===== src/rtl/result_serializer.sv =====
// Byte serializer for arithmetic-unit results: captures a word on done_i and
// streams it MSB-first over valid/ready. Optional checksum byte: RESULT_SER_CHECKSUM_EN.
module result_serializer #(
   parameter int WIDTH_P = 32
) (
   input  logic               clk_i,
   input  logic               rst_i,
   input  logic               done_i,
   input  logic [WIDTH_P-1:0] result_i,
   output logic               valid_o,
   output logic [7:0]         data_o,
   input  logic               ready_i,
   output logic               busy_o,
   output logic               overflow_o
);

   localparam int NBYTES_LP = WIDTH_P / 8;
   localparam int CNT_W     = $clog2(NBYTES_LP) + 1;

   localparam logic [1:0] StIdle = 2'd0;
   localparam logic [1:0] StSend = 2'd1;
`ifdef RESULT_SER_CHECKSUM_EN
   localparam logic [1:0] StCsum = 2'd2;
`endif

   logic [1:0]         state_q;
   logic [WIDTH_P-1:0] shreg_q;
   logic [CNT_W-1:0]   cnt_q;
   logic               ovf_q;
   logic               hs;
   logic               last_data;
   logic               fin;
   logic               accept;

   assign hs        = valid_o & ready_i;
   assign last_data = (state_q == StSend) &&
                      (cnt_q == CNT_W'(NBYTES_LP - 1));

`ifdef RESULT_SER_CHECKSUM_EN
   logic [7:0] csum_q;

   function automatic logic [7:0] xor_bytes(input logic [WIDTH_P-1:0] w);
      logic [7:0] x;
      x = 8'h00;
      for (int i = 0; i < NBYTES_LP; i++) x ^= w[i*8 +: 8];
      return x;
   endfunction

   assign fin = hs && (state_q == StCsum);
`else
   assign fin = hs && last_data;
`endif

   // A new result is taken when idle or on the frame's closing handshake.
   assign accept = done_i && ((state_q == StIdle) || fin);

   always_ff @(posedge clk_i or posedge rst_i) begin
      if (rst_i) begin
         state_q <= StIdle;
         shreg_q <= '0;
         cnt_q   <= '0;
         ovf_q   <= 1'b0;
`ifdef RESULT_SER_CHECKSUM_EN
         csum_q  <= 8'h00;
`endif
      end else begin
         if (done_i && !accept) ovf_q <= 1'b1;
         if (accept) begin
            state_q <= StSend;
            shreg_q <= result_i;
            cnt_q   <= '0;
`ifdef RESULT_SER_CHECKSUM_EN
            csum_q  <= xor_bytes(result_i);
`endif
         end else if (hs) begin
            case (state_q)
               StSend: begin
                  shreg_q <= shreg_q << 8;
                  cnt_q   <= cnt_q + 1'b1;
                  if (last_data) begin
`ifdef RESULT_SER_CHECKSUM_EN
                     state_q <= StCsum;
`else
                     state_q <= StIdle;
`endif
                  end
               end
               default: state_q <= StIdle;
            endcase
         end
      end
   end

   assign valid_o    = (state_q != StIdle);
   assign busy_o     = (state_q != StIdle);
   assign overflow_o = ovf_q;

   always_comb begin
      data_o = 8'h00;
      case (state_q)
         StSend: data_o = shreg_q[WIDTH_P-1 -: 8];
`ifdef RESULT_SER_CHECKSUM_EN
         StCsum: data_o = csum_q;
`endif
         default: data_o = 8'h00;
      endcase
   end

endmodule

===== config.mk =====
export PLATFORM = asap7
export DESIGN_NAME = result_serializer
export DESIGN_NICKNAME = d
export VERILOG_FILES = /design/src/rtl/result_serializer.sv
export SDC_FILE = /design/constraint.sdc
export NUM_CORES = 1
export LEC_CHECK = 0
export BUFFER_PORTS_ARGS = -buffer_cell BUFx4_ASAP7_75t_R
export CAP_MARGIN = 20
export CORE_MARGIN = 1
export CORE_UTILIZATION = 50
export CORNER = TC
export DETAILED_ROUTE_END_ITERATION = 8
export PLACE_DENSITY = 0.83
export SLEW_MARGIN = 20
export SYNTH_ARGS = -nofsm -noshare
export SYNTH_HDL_FRONTEND = slang
export SYNTH_SLANG_ARGS = --single-unit

===== constraint.sdc =====
# times in ps, capacitances in fF
create_clock -name clk_i -period 300 [get_ports clk_i]
set_clock_uncertainty 15 [all_clocks]
set_input_delay 45 -clock clk_i [delete_from_list [all_inputs] [get_ports clk_i]]
set_output_delay 45 -clock clk_i [all_outputs]
set_load 1 [all_outputs]

==> flow_metrics.env, run 1 <==
export IMPL_tightestPinTransition_ps=109
export IMPL_switching_power_uw=188
export IMPL_yosysTopAreaCell="DFFASRHQNx1"
export IMPL_synth_simple_area_share_pct=14.6
export IMPL_die_y_um=9.30
export IMPL_outcome="finished clean"
export IMPL_fmax_ghz=3.47
export IMPL_routedWlPerCell_um=1.41
export IMPL_fill_cells=253
export IMPL_p_seq_share_pct=46.1
export IMPL_cts_buffers=5
export IMPL_nNetsFinal=296
export IMPL_place_detailed_hpwl_um=326
export IMPL_core_area_um2=50.8
export IMPL_cp_arrival_ps=228
export IMPL_cts_root_buf="BUFx2"
export IMPL_synth_xor_area_share_pct=0
export IMPL_synth_comb_area_leader="compound AO/OA/AOI/OAI gates"
export IMPL_drive_above_1_share_pct=35.4
export IMPL_utilization_pct=68.6
export IMPL_area_growth_pct=30.8
export IMPL_ys_seq_area_share_pct=52.7
export IMPL_vias_per_cell=5.71
export IMPL_ctsResizeCount=0
export IMPL_synth_area_um2=26.6
export IMPL_cp_start_kind="flop"
export IMPL_synth_avg_cell_area_um2=0.156
export IMPL_setup_tns_ps=0
export IMPL_rsz0062_at_grt="false"
export IMPL_cts_tree="done"
export IMPL_ios=47
export IMPL_ys_types=24
export IMPL_grt_overflow_total=0
export IMPL_r2r_end="shreg_q[21]"
export IMPL_grt_pass1_vias=1785
export IMPL_power_density_nw_per_um2=16000
export IMPL_grt_max_degree=38
export IMPL_drtIter0Drc=85
export IMPL_switching_share_pct=33.8
export IMPL_min_delay_start="result_i[0]"
export IMPL_synthAdderAreaFrac_pct=0
export IMPL_crit_family="flip-flops"
export IMPL_cts_clk_slew_worst_paths_ps=34
export IMPL_required_ps=240
export IMPL_timing_rr_start="cnt_q[0]"
export IMPL_vias=1783
export IMPL_ant_nets=0
export IMPL_track_usage_pct=6.71
export IMPL_power_leakage_uw=0.0227
export IMPL_finalSetupViolCount=0
export IMPL_die_area_um2=86.5
export IMPL_finalHoldViolations=0
export IMPL_num_antenna_cells=0
export IMPL_synth_compound_area_share_pct=21.8
export IMPL_die_w_um=9.30
export IMPL_netlist_instances=171
export IMPL_yosysTopAreaCellShare_pct=52.7
export IMPL_vdd_drop_max_uv=3250
export IMPL_dr_pass1_iters=4
export IMPL_ys_ff_latch=37
export IMPL_hold_path_cell_count=2
export IMPL_initial_core_util_pct=52.4
export IMPL_path_max_fanout=8
export IMPL_rrSetupSlack_ps=34
export IMPL_layout_cells_most_common="BUFx4"
export IMPL_routed_wl_um=439
export IMPL_maxCapViolCount=0
export IMPL_final_cell_mix="46 x BUFx4, 37 x INVx1, 37 x DFFASRHQNx1, 37 x TIEHIx1, 33 x NOR2x1"
export IMPL_hold_class="in -> reg"
export IMPL_path_cells="BUFx3 -> NOR2x1 -> BUFx4"
export IMPL_drc_errors=0
export IMPL_cts_sinks=37
export IMPL_clk_path_buf_depth=2
export IMPL_pwr_share_comb_pct=39.8
export IMPL_crit_path_end_kind="output port"
export IMPL_ys_top_cells_by_area="DFFASRHQNx1 53%, AO221x2 11%, NOR2x1 11%, INVx1 6.1%, AO32x1 3.5%"
export IMPL_yosys_warnings=1
export IMPL_report_final_slew_viol_count=0
export IMPL_min_to="shreg_q[0]"
export IMPL_crit_type="reg -> out"
export IMPL_core_rowCount=26
export IMPL_fin_crit_ps=288
export IMPL_clock_latency_ps=53
export IMPL_max_slew_margin_pct=66.0
export IMPL_grt_pass1_wl_um=762
export IMPL_cts_htree_levels=2
export IMPL_p_int_uw=369
export IMPL_cp_slowest_cell="DFFASRHQNx1"
export IMPL_path_buf_inv=2
export IMPL_post_route_period_util_pct=96.0
export IMPL_port_buffers=46
export IMPL_r2r_worst_path_cells=4
export IMPL_gp_congestion=0.499
export IMPL_clkPwrFrac_pct=14.2
export IMPL_cpPeakStageDelay_ps=90
[layout make-up]
type	count	area (um^2)	share of cell area (%)
well taps	52	1.52	4.35
inverters	38	1.68	4.81
clock buffers	6	0.569	1.63
tie cells	37	1.62	4.64
multi-input cells	84	9.68	27.8
clock inverters	1	0.0729	0.209
repair buffers	57	5.69	16.3
flip-flops and latches	37	14.0	40.3
[flip-flops by register name (all words and copies together) (netlist names)]
| signal | count |
|---|---|
| overflow_o | 1 |
| shreg_q | 32 |
| cnt_q | 3 |
| state_q | 1 |
[worst max-delay path by stage]
stage,cells past startpoint,end,start
after floorplan,5,shreg_q[22],cnt_q[0]
after global placement,4,shreg_q[24],cnt_q[0]
after detailed placement,4,shreg_q[24],cnt_q[0]
after CTS,3,data_o[0],state_q[0]
after global routing,3,data_o[0],state_q[0]
final,3,data_o[0],state_q[0]
[power by group through the flow]
stage	registers, uW	clock network, uW	logic (uW)
finish	257	78.8	221
global route	261	82.7	236
CTS	257	79.4	222
detailed placement	262	0	221
global placement	260	0	219
floorplan	256	0	178
[logic make-up (layout without fill, tap and decap cells)]
logic type | Yosys count | after routing
AOI/OAI and AO/OA | 41 | 41
buffers and inverters | 49 | 102
DFF | 37 | 37
other | 1 | 37
and+or+nand+nor | 43 | 43
[per-stage QoR]
| step | total power (uW) | instance area, um^2 | hold WS [ps] | setup slack [ps] | instances |
|---|---|---|---|---|---|
| 4_1_cts | 558 | 34.4 | 1.86 | 11.2 | 306 |
| 2_1_floorplan | 434 | 28.2 | 38.2 | 62.2 | 207 |
| 3_3_place_gp | 479 | 33.8 | 40.8 | 41.0 | 299 |
| 3_5_place_dp | 483 | 33.8 | 41.6 | 39.2 | 299 |
| 5_1_grt | 579 | 34.8 | 0.271 | 2.42 | 312 |
| 6_report | 557 | 34.8 | 2.65 | 12.0 | 312 |
[synth_stat cells]
master	n
OR4x2	1
NAND2x1	1
AO32x1	8
BUFx12f	2
INVx1	37
OR3x1	1
OAI21x1	2
NOR2x2	1
NOR2x1	33
AND2x2	4
TIEHIx1	1
AOI21x1	1
AND5x1	1
AO211x2	1
AO221x1	4
AOI221x1	1
BUFx2	7
INVx2	1
AO221x2	19
OA21x2	1
BUFx3	2
AND3x1	1
AO21x1	4
DFFASRHQNx1	37
[layer usage]
metal,GRT usage (%),vias up,wire length [um]
M7,0,-,0
M6,0,0,0
M5,2.35,0,21
M4,3.70,23,57
M3,12.6,124,198
M2,14.4,921,162
M1,-,715,-
[timing repair]
action	CTS	global route
hold endpoints to repair	0	6
hold buffers	0	6
setup buffers	0	0
(Power assumes the default switching activity.)
==> inputs of run 2 (changes only) <==
Settings changed: PLACE_DENSITY 0.83 to 0.82.
==> run 2 against run 1 <==
  * Sequential share of layout area down 0.47 points
  * Critical endpoint unchanged
  * First-iteration DRC count down 35%
  * Cell area is 1.2% higher
  * Power rose by 2.7%
  * Die area stayed put
  * Critical path type unchanged
  * Clock-buffer cell count is 1 higher
  * Sequential cell count stayed put
  * Critical path depth did not move
  * Via count is 1.6% higher
  * Worst setup slack better by 0.93 ps
  * Largest power group unchanged
  * Worst hold slack about the same
  * Sequential power about the same
==> flow_metrics.env, run 2 (synthesis results as in run 1) <==
export IMPL_power_leakage_uw=0.0231
export IMPL_finalSetupViolCount=0
export IMPL_cts_root_buf="BUFx2"
export IMPL_fin_crit_ps=287
export IMPL_area_growth_pct=32.3
export IMPL_fmax_ghz=3.48
export IMPL_nNetsFinal=299
export IMPL_track_usage_pct=7.19
export IMPL_cts_tree="done"
export IMPL_power_density_nw_per_um2=16200
export IMPL_tightestPinTransition_ps=110
export IMPL_routed_wl_um=465
export IMPL_grt_max_degree=38
export IMPL_place_detailed_hpwl_um=344
export IMPL_grt_pass1_wl_um=798
export IMPL_cts_clk_slew_worst_paths_ps=35
export IMPL_final_cell_mix="46 x BUFx4, 37 x INVx1, 37 x DFFASRHQNx1, 37 x TIEHIx1, 33 x NOR2x1"
export IMPL_finalHoldViolations=0
export IMPL_num_antenna_cells=0
export IMPL_rsz0062_at_grt="false"
export IMPL_dr_pass1_iters=4
export IMPL_top_register="shreg_q"
export IMPL_clock_latency_ps=53
export IMPL_cts_buffers=5
export IMPL_core_area_um2=50.8
export IMPL_die_area_um2=86.5
export IMPL_vdd_drop_max_uv=4180
export IMPL_drc_errors=0
export IMPL_cts_sinks=37
export IMPL_max_slew_margin_pct=65.6
export IMPL_totalPowerFinal_uw=571
export IMPL_largest_registers="shreg_q x32, cnt_q x3"
export IMPL_fin_ws_ps=12.9
export IMPL_ctsResizeCount=0
export IMPL_grt_pass1_vias=1800
export IMPL_ios=47
export IMPL_report_final_slew_viol_count=0
export IMPL_largest_register_ffs=32
export IMPL_setup_tns_ps=0
export IMPL_drtIter0Drc=55
export IMPL_utilization_pct=69.4
export IMPL_ant_nets=0
export IMPL_vias=1811
export IMPL_cts_htree_levels=2
export IMPL_outcome="finished clean"
export IMPL_layout_cells_most_common="BUFx4"
export IMPL_initial_core_util_pct=52.4
export IMPL_hold_class="in -> reg"
export IMPL_grt_overflow_total=0
export IMPL_vias_per_cell=5.73
export IMPL_crit_path_end_kind="output port"
export IMPL_routedWlPerCell_um=1.47
export IMPL_gp_congestion=0.511
export IMPL_drive_above_1_share_pct=36.4
export IMPL_core_rowCount=26
export IMPL_dp_slack_ps=43.4
export IMPL_crit_type="reg -> out"
export IMPL_die_y_um=9.30
export IMPL_cp_arrival_ps=227
export IMPL_path_max_fanout=9
export IMPL_port_buffers=46
export IMPL_required_ps=240
export IMPL_fill_cells=265
export IMPL_maxCapViolCount=0
export IMPL_clk_path_buf_depth=2
export IMPL_die_w_um=9.30
export IMPL_post_route_period_util_pct=95.7
export IMPL_cp_start_kind="flop"
==> run 2: path summary, 6_finish.rpt <==
| kind | start | end | slack, ps | depth (start not counted) |
|---|---|---|---|---|
| worst max register to register | cnt_q[0] | shreg_q[21] | 37 | 4 |
| worst min register to register | overflow_o | overflow_o | 40 | 1 |
| min in group asynchronous | rst_i | shreg_q[19] | 15 | 3 |
| worst min-delay path | result_i[14] | shreg_q[14] | 3 | 3 |
| max in group asynchronous | rst_i | shreg_q[22] | 221 | 3 |
| worst max-delay path | state_q[0] | data_o[0] | 13 | 3 |
==> run 2: area by class of cell <==
cell class | instances | area [um^2] | share of cell area [%]
Sequential cell | 37 | 14.0 | 39.8
Clock inverter | 1 | 0.117 | 0.331
Inverter | 38 | 1.68 | 4.76
Tap cell | 52 | 1.52 | 4.30
Multi-Input combinational cell | 84 | 9.68 | 27.5
Timing Repair Buffer | 60 | 5.90 | 16.7
Clock buffer | 7 | 0.714 | 2.03
Tie cell | 37 | 1.62 | 4.59
==> run 2: repair_timing <==
item / CTS / global route
hold buffers: 0 / 9
hold endpoints to repair: 0 / 9
endpoints found under the setup margin: 0 / 0
setup buffers: 0 / 0
==> run 2: per-layer routing <==
layer,wire length [um],GRT usage [%]
M5,20,2.59
M3,222,14.4
M6,0,0
M7,0,0
M4,58,3.84
M2,163,14.5
==> run 2: through the flow <==
stage	instances	hold slack (ps)	cell area, um^2
after global routing	316	0.235	35.3
after global placement	299	40.8	33.8
after detailed placement	299	42.2	33.8
after floorplan	207	38.2	28.2
after CTS	307	0.184	34.6
final	316	2.63	35.3
==> run 2: worst max-delay path, stage by stage (launching register included) <==
cell	delay, ps
DFFASRHQNx1	87
BUFx3	40
NOR2x1	16
BUFx4	28
==> run 2: power breakdown <==
group	total, uW	switching (uW)	internal, uW
logic	223	95.5	128
registers	257	48.0	209
clock network	91.5	49.9	41.6
total	571	193	378
==> inputs of run 3 (changes only) <==
Settings changed: ABC_AREA from default to 1, PLACE_DENSITY 0.82 to 0.8.
==> run 3 against run 2 <==
  * Via count is 13% higher
  * Sequential cell count stayed put
  * Register-to-register slack worse by 27 ps
  * Wire length increased by 7.3%
  * Cell count rose by 21%
  * Clock power rose by 10%
  * Worst hold slack worse by 1.1 ps
  * Global-route usage fell by 0.42 points
  * Die area increased by 13%
  * Cell area grew 16%
==> flow_metrics.env, run 3 <==
export IMPL_cp_start_kind="flop"
export IMPL_netlist_instances=220
export IMPL_fmax_ghz=3.45
export IMPL_fin_crit_ps=290
export IMPL_clock_latency_ps=53
export IMPL_die_y_um=9.90
export IMPL_setup_tns_ps=0
export IMPL_cts_sinks=37
export IMPL_grt_max_degree=60
export IMPL_drtIter0Drc=32
export IMPL_path_cells="NOR2x2 -> NAND2x2 -> OAI21x1 -> AND2x6 -> NAND2x1 -> AOI21x1"
export IMPL_num_antenna_cells=0
export IMPL_die_w_um=9.90
export IMPL_crit_family="simple AND/OR/NAND/NOR gates"
export IMPL_synth_area_um2=31.2
export IMPL_synthTopCellsByCount="50 x AOI21x1, 37 x DFFASRHQNx1, 33 x AND2x2"
export IMPL_top_register="shreg_q"
export IMPL_ys_ff_latch=37
export IMPL_drc_errors=0
export IMPL_routedWlPerCell_um=1.30
export IMPL_crit_type="reg -> reg"
export IMPL_nNetsFinal=362
export IMPL_ys_top_cells_by_area="DFFASRHQNx1 45%, AOI21x1 19%, AND2x2 9.2%, NAND2x1 7.3%, INVx1 4.2%"
export IMPL_path_buf_inv=0
export IMPL_maxCapViolCount=0
export IMPL_cts_root_buf="BUFx2"
export IMPL_core_rowCount=28
export IMPL_top_layer_used="M5"
export IMPL_crit_path_end_kind="flop"
export IMPL_whs_ps=1.54
export IMPL_clk_path_buf_depth=2
export IMPL_yosysMostFrequentCell="AOI21x1"
export IMPL_power_density_nw_per_um2=19500
export IMPL_area_growth_pct=30.9
export IMPL_yosys_warnings=1
export IMPL_vias_per_cell=5.33
export IMPL_synthArstFlopShare_pct=100
export IMPL_wl_m3_um=241
export IMPL_outcome="finished clean"
export IMPL_track_usage_pct=6.77
export IMPL_ant_nets=0
export IMPL_tightestPinTransition_ps=87.8
export IMPL_yosysTopAreaCell="DFFASRHQNx1"
export IMPL_vdd_drop_max_uv=4390
export IMPL_grt_pass1_wl_um=870
export IMPL_dp_slack_ps=19.1
export IMPL_core_area_um2=59.2
export IMPL_routed_wl_m4_um=37
export IMPL_ys_flop_type="DFFASRHQNx1"
export IMPL_grt_overflow_total=0
export IMPL_required_ps=321
export IMPL_cp_arrival_ps=310
export IMPL_vias=2041
export IMPL_place_detailed_hpwl_um=342
export IMPL_gp_congestion=0.590
export IMPL_port_buffers=46
export IMPL_finalSetupViolCount=0
export IMPL_drive_above_1_share_pct=38.2
export IMPL_grt_pass1_vias=2041
export IMPL_layout_cells_most_common="AOI21x1"
export IMPL_ios=47
export IMPL_cts_buffers=5
export IMPL_max_slew_margin_pct=72.6
export IMPL_cpPeakStageDelay_ps=85
export IMPL_ys_seq_area_share_pct=44.9
export IMPL_largest_register_ffs=32
export IMPL_synth_avg_cell_area_um2=0.142
export IMPL_yosysTopAreaCellShare_pct=44.9
export IMPL_drt_m2_wl_um=202
export IMPL_dr_pass1_iters=2
export IMPL_fin_ws_ps=10.2
export IMPL_initial_core_util_pct=52.8
export IMPL_path_max_fanout=32
export IMPL_post_route_period_util_pct=96.6
export IMPL_ys_types=20
export IMPL_cts_setup_buffers=0
export IMPL_finalHoldViolations=0
export IMPL_cts_tree="done"
export IMPL_cts_htree_levels=2
export IMPL_routed_wl_um=499
export IMPL_hold_class="in -> reg"
export IMPL_report_final_slew_viol_count=0
export IMPL_cts_clk_slew_worst_paths_ps=34
export IMPL_largest_registers="shreg_q x32, cnt_q x3"
export IMPL_cp_slowest_cell="DFFASRHQNx1"
export IMPL_final_cell_mix="50 x AOI21x1, 46 x BUFx4, 37 x DFFASRHQNx1, 37 x TIEHIx1, 33 x AND2x2"
export IMPL_power_leakage_uw=0.0283
export IMPL_die_area_um2=98.1
==> run 3: changes by cell type after synthesis, sizes merged, moves of 8 or more <==
cell	delta
NOR2	-22
AOI21	+49
AO32	-8
NAND2	+27
AND2	+30
AO221	-23
==> run 3: logic make-up (layout without fill, tap and decap cells) <==
| group | after synthesis | count (layout) | synth area share (%) |
|---|---|---|---|
| other | 1 | 37 | 0.140 |
| AND/OR/NAND/NOR | 74 | 74 | 21.9 |
| AO/OA/AOI/OAI | 64 | 64 | 23.2 |
| buffers and inverters | 44 | 115 | 9.80 |
| flip-flops | 37 | 37 | 44.9 |
==> run 3: path summary, 6_finish.rpt <==
kind	from	end	slack, ps	depth (start not counted)
setup / recovery	cnt_q[0]	shreg_q[12]	10	6
hold / removal	result_i[15]	shreg_q[15]	2	3
setup reg to reg	cnt_q[0]	shreg_q[12]	10	6
hold reg to reg	overflow_o	overflow_o	50	2
max in group asynchronous	rst_i	shreg_q[30]	179	4
min in group asynchronous	rst_i	shreg_q[0]	12	3
==> run 3: final cells by class <==
class                           instances  area [um^2]
Timing Repair Buffer                   76         7.17
Multi-Input combinational cell        138         14.1
Inverter                               31         1.40
Fill cell                             301         18.3
Clock buffer                            8        0.919
Sequential cell                        37         14.0
Tie cell                               37         1.62
Tap cell                               56         1.63
==> run 3: layer usage <==
metal	vias up	track usage, %
M2	1075	15.0
M1	855	-
M7	-	0
M5	0	2.33
M4	18	2.73
M6	0	0
M3	93	13.2
==> run 3: stage by stage <==
stage | total power, uW | util (%) | area, um^2 | std cells
final | 796 | 69.0 | 40.9 | 383
after global routing | 832 | 69.0 | 40.9 | 383
after CTS | 799 | 67.9 | 40.2 | 374
after detailed placement | 698 | 64.3 | 38.1 | 349
after global placement | 692 | 64.3 | 38.1 | 349
after floorplan | 642 | - | 32.8 | 256
==> run 3: timing repair <==
action                                 4_1_cts  5_1_grt
hold buffers                                17        9
gates resized for setup                      0        0
endpoints found under the hold margin       25        9
==> run 3: tightest hold or removal path, delay by kind of cell <==
family	cells	cell delay, ps
buf+inv	1	22
simple gates	1	12
compound gates	1	10
==> run 3: power by group <==
group | internal, uW | total [uW] | switching (uW)
combinational | 191 | 405 | 214
clock | 53.1 | 101 | 48.4
sequential | 246 | 290 | 43.3
total | 491 | 796 | 305
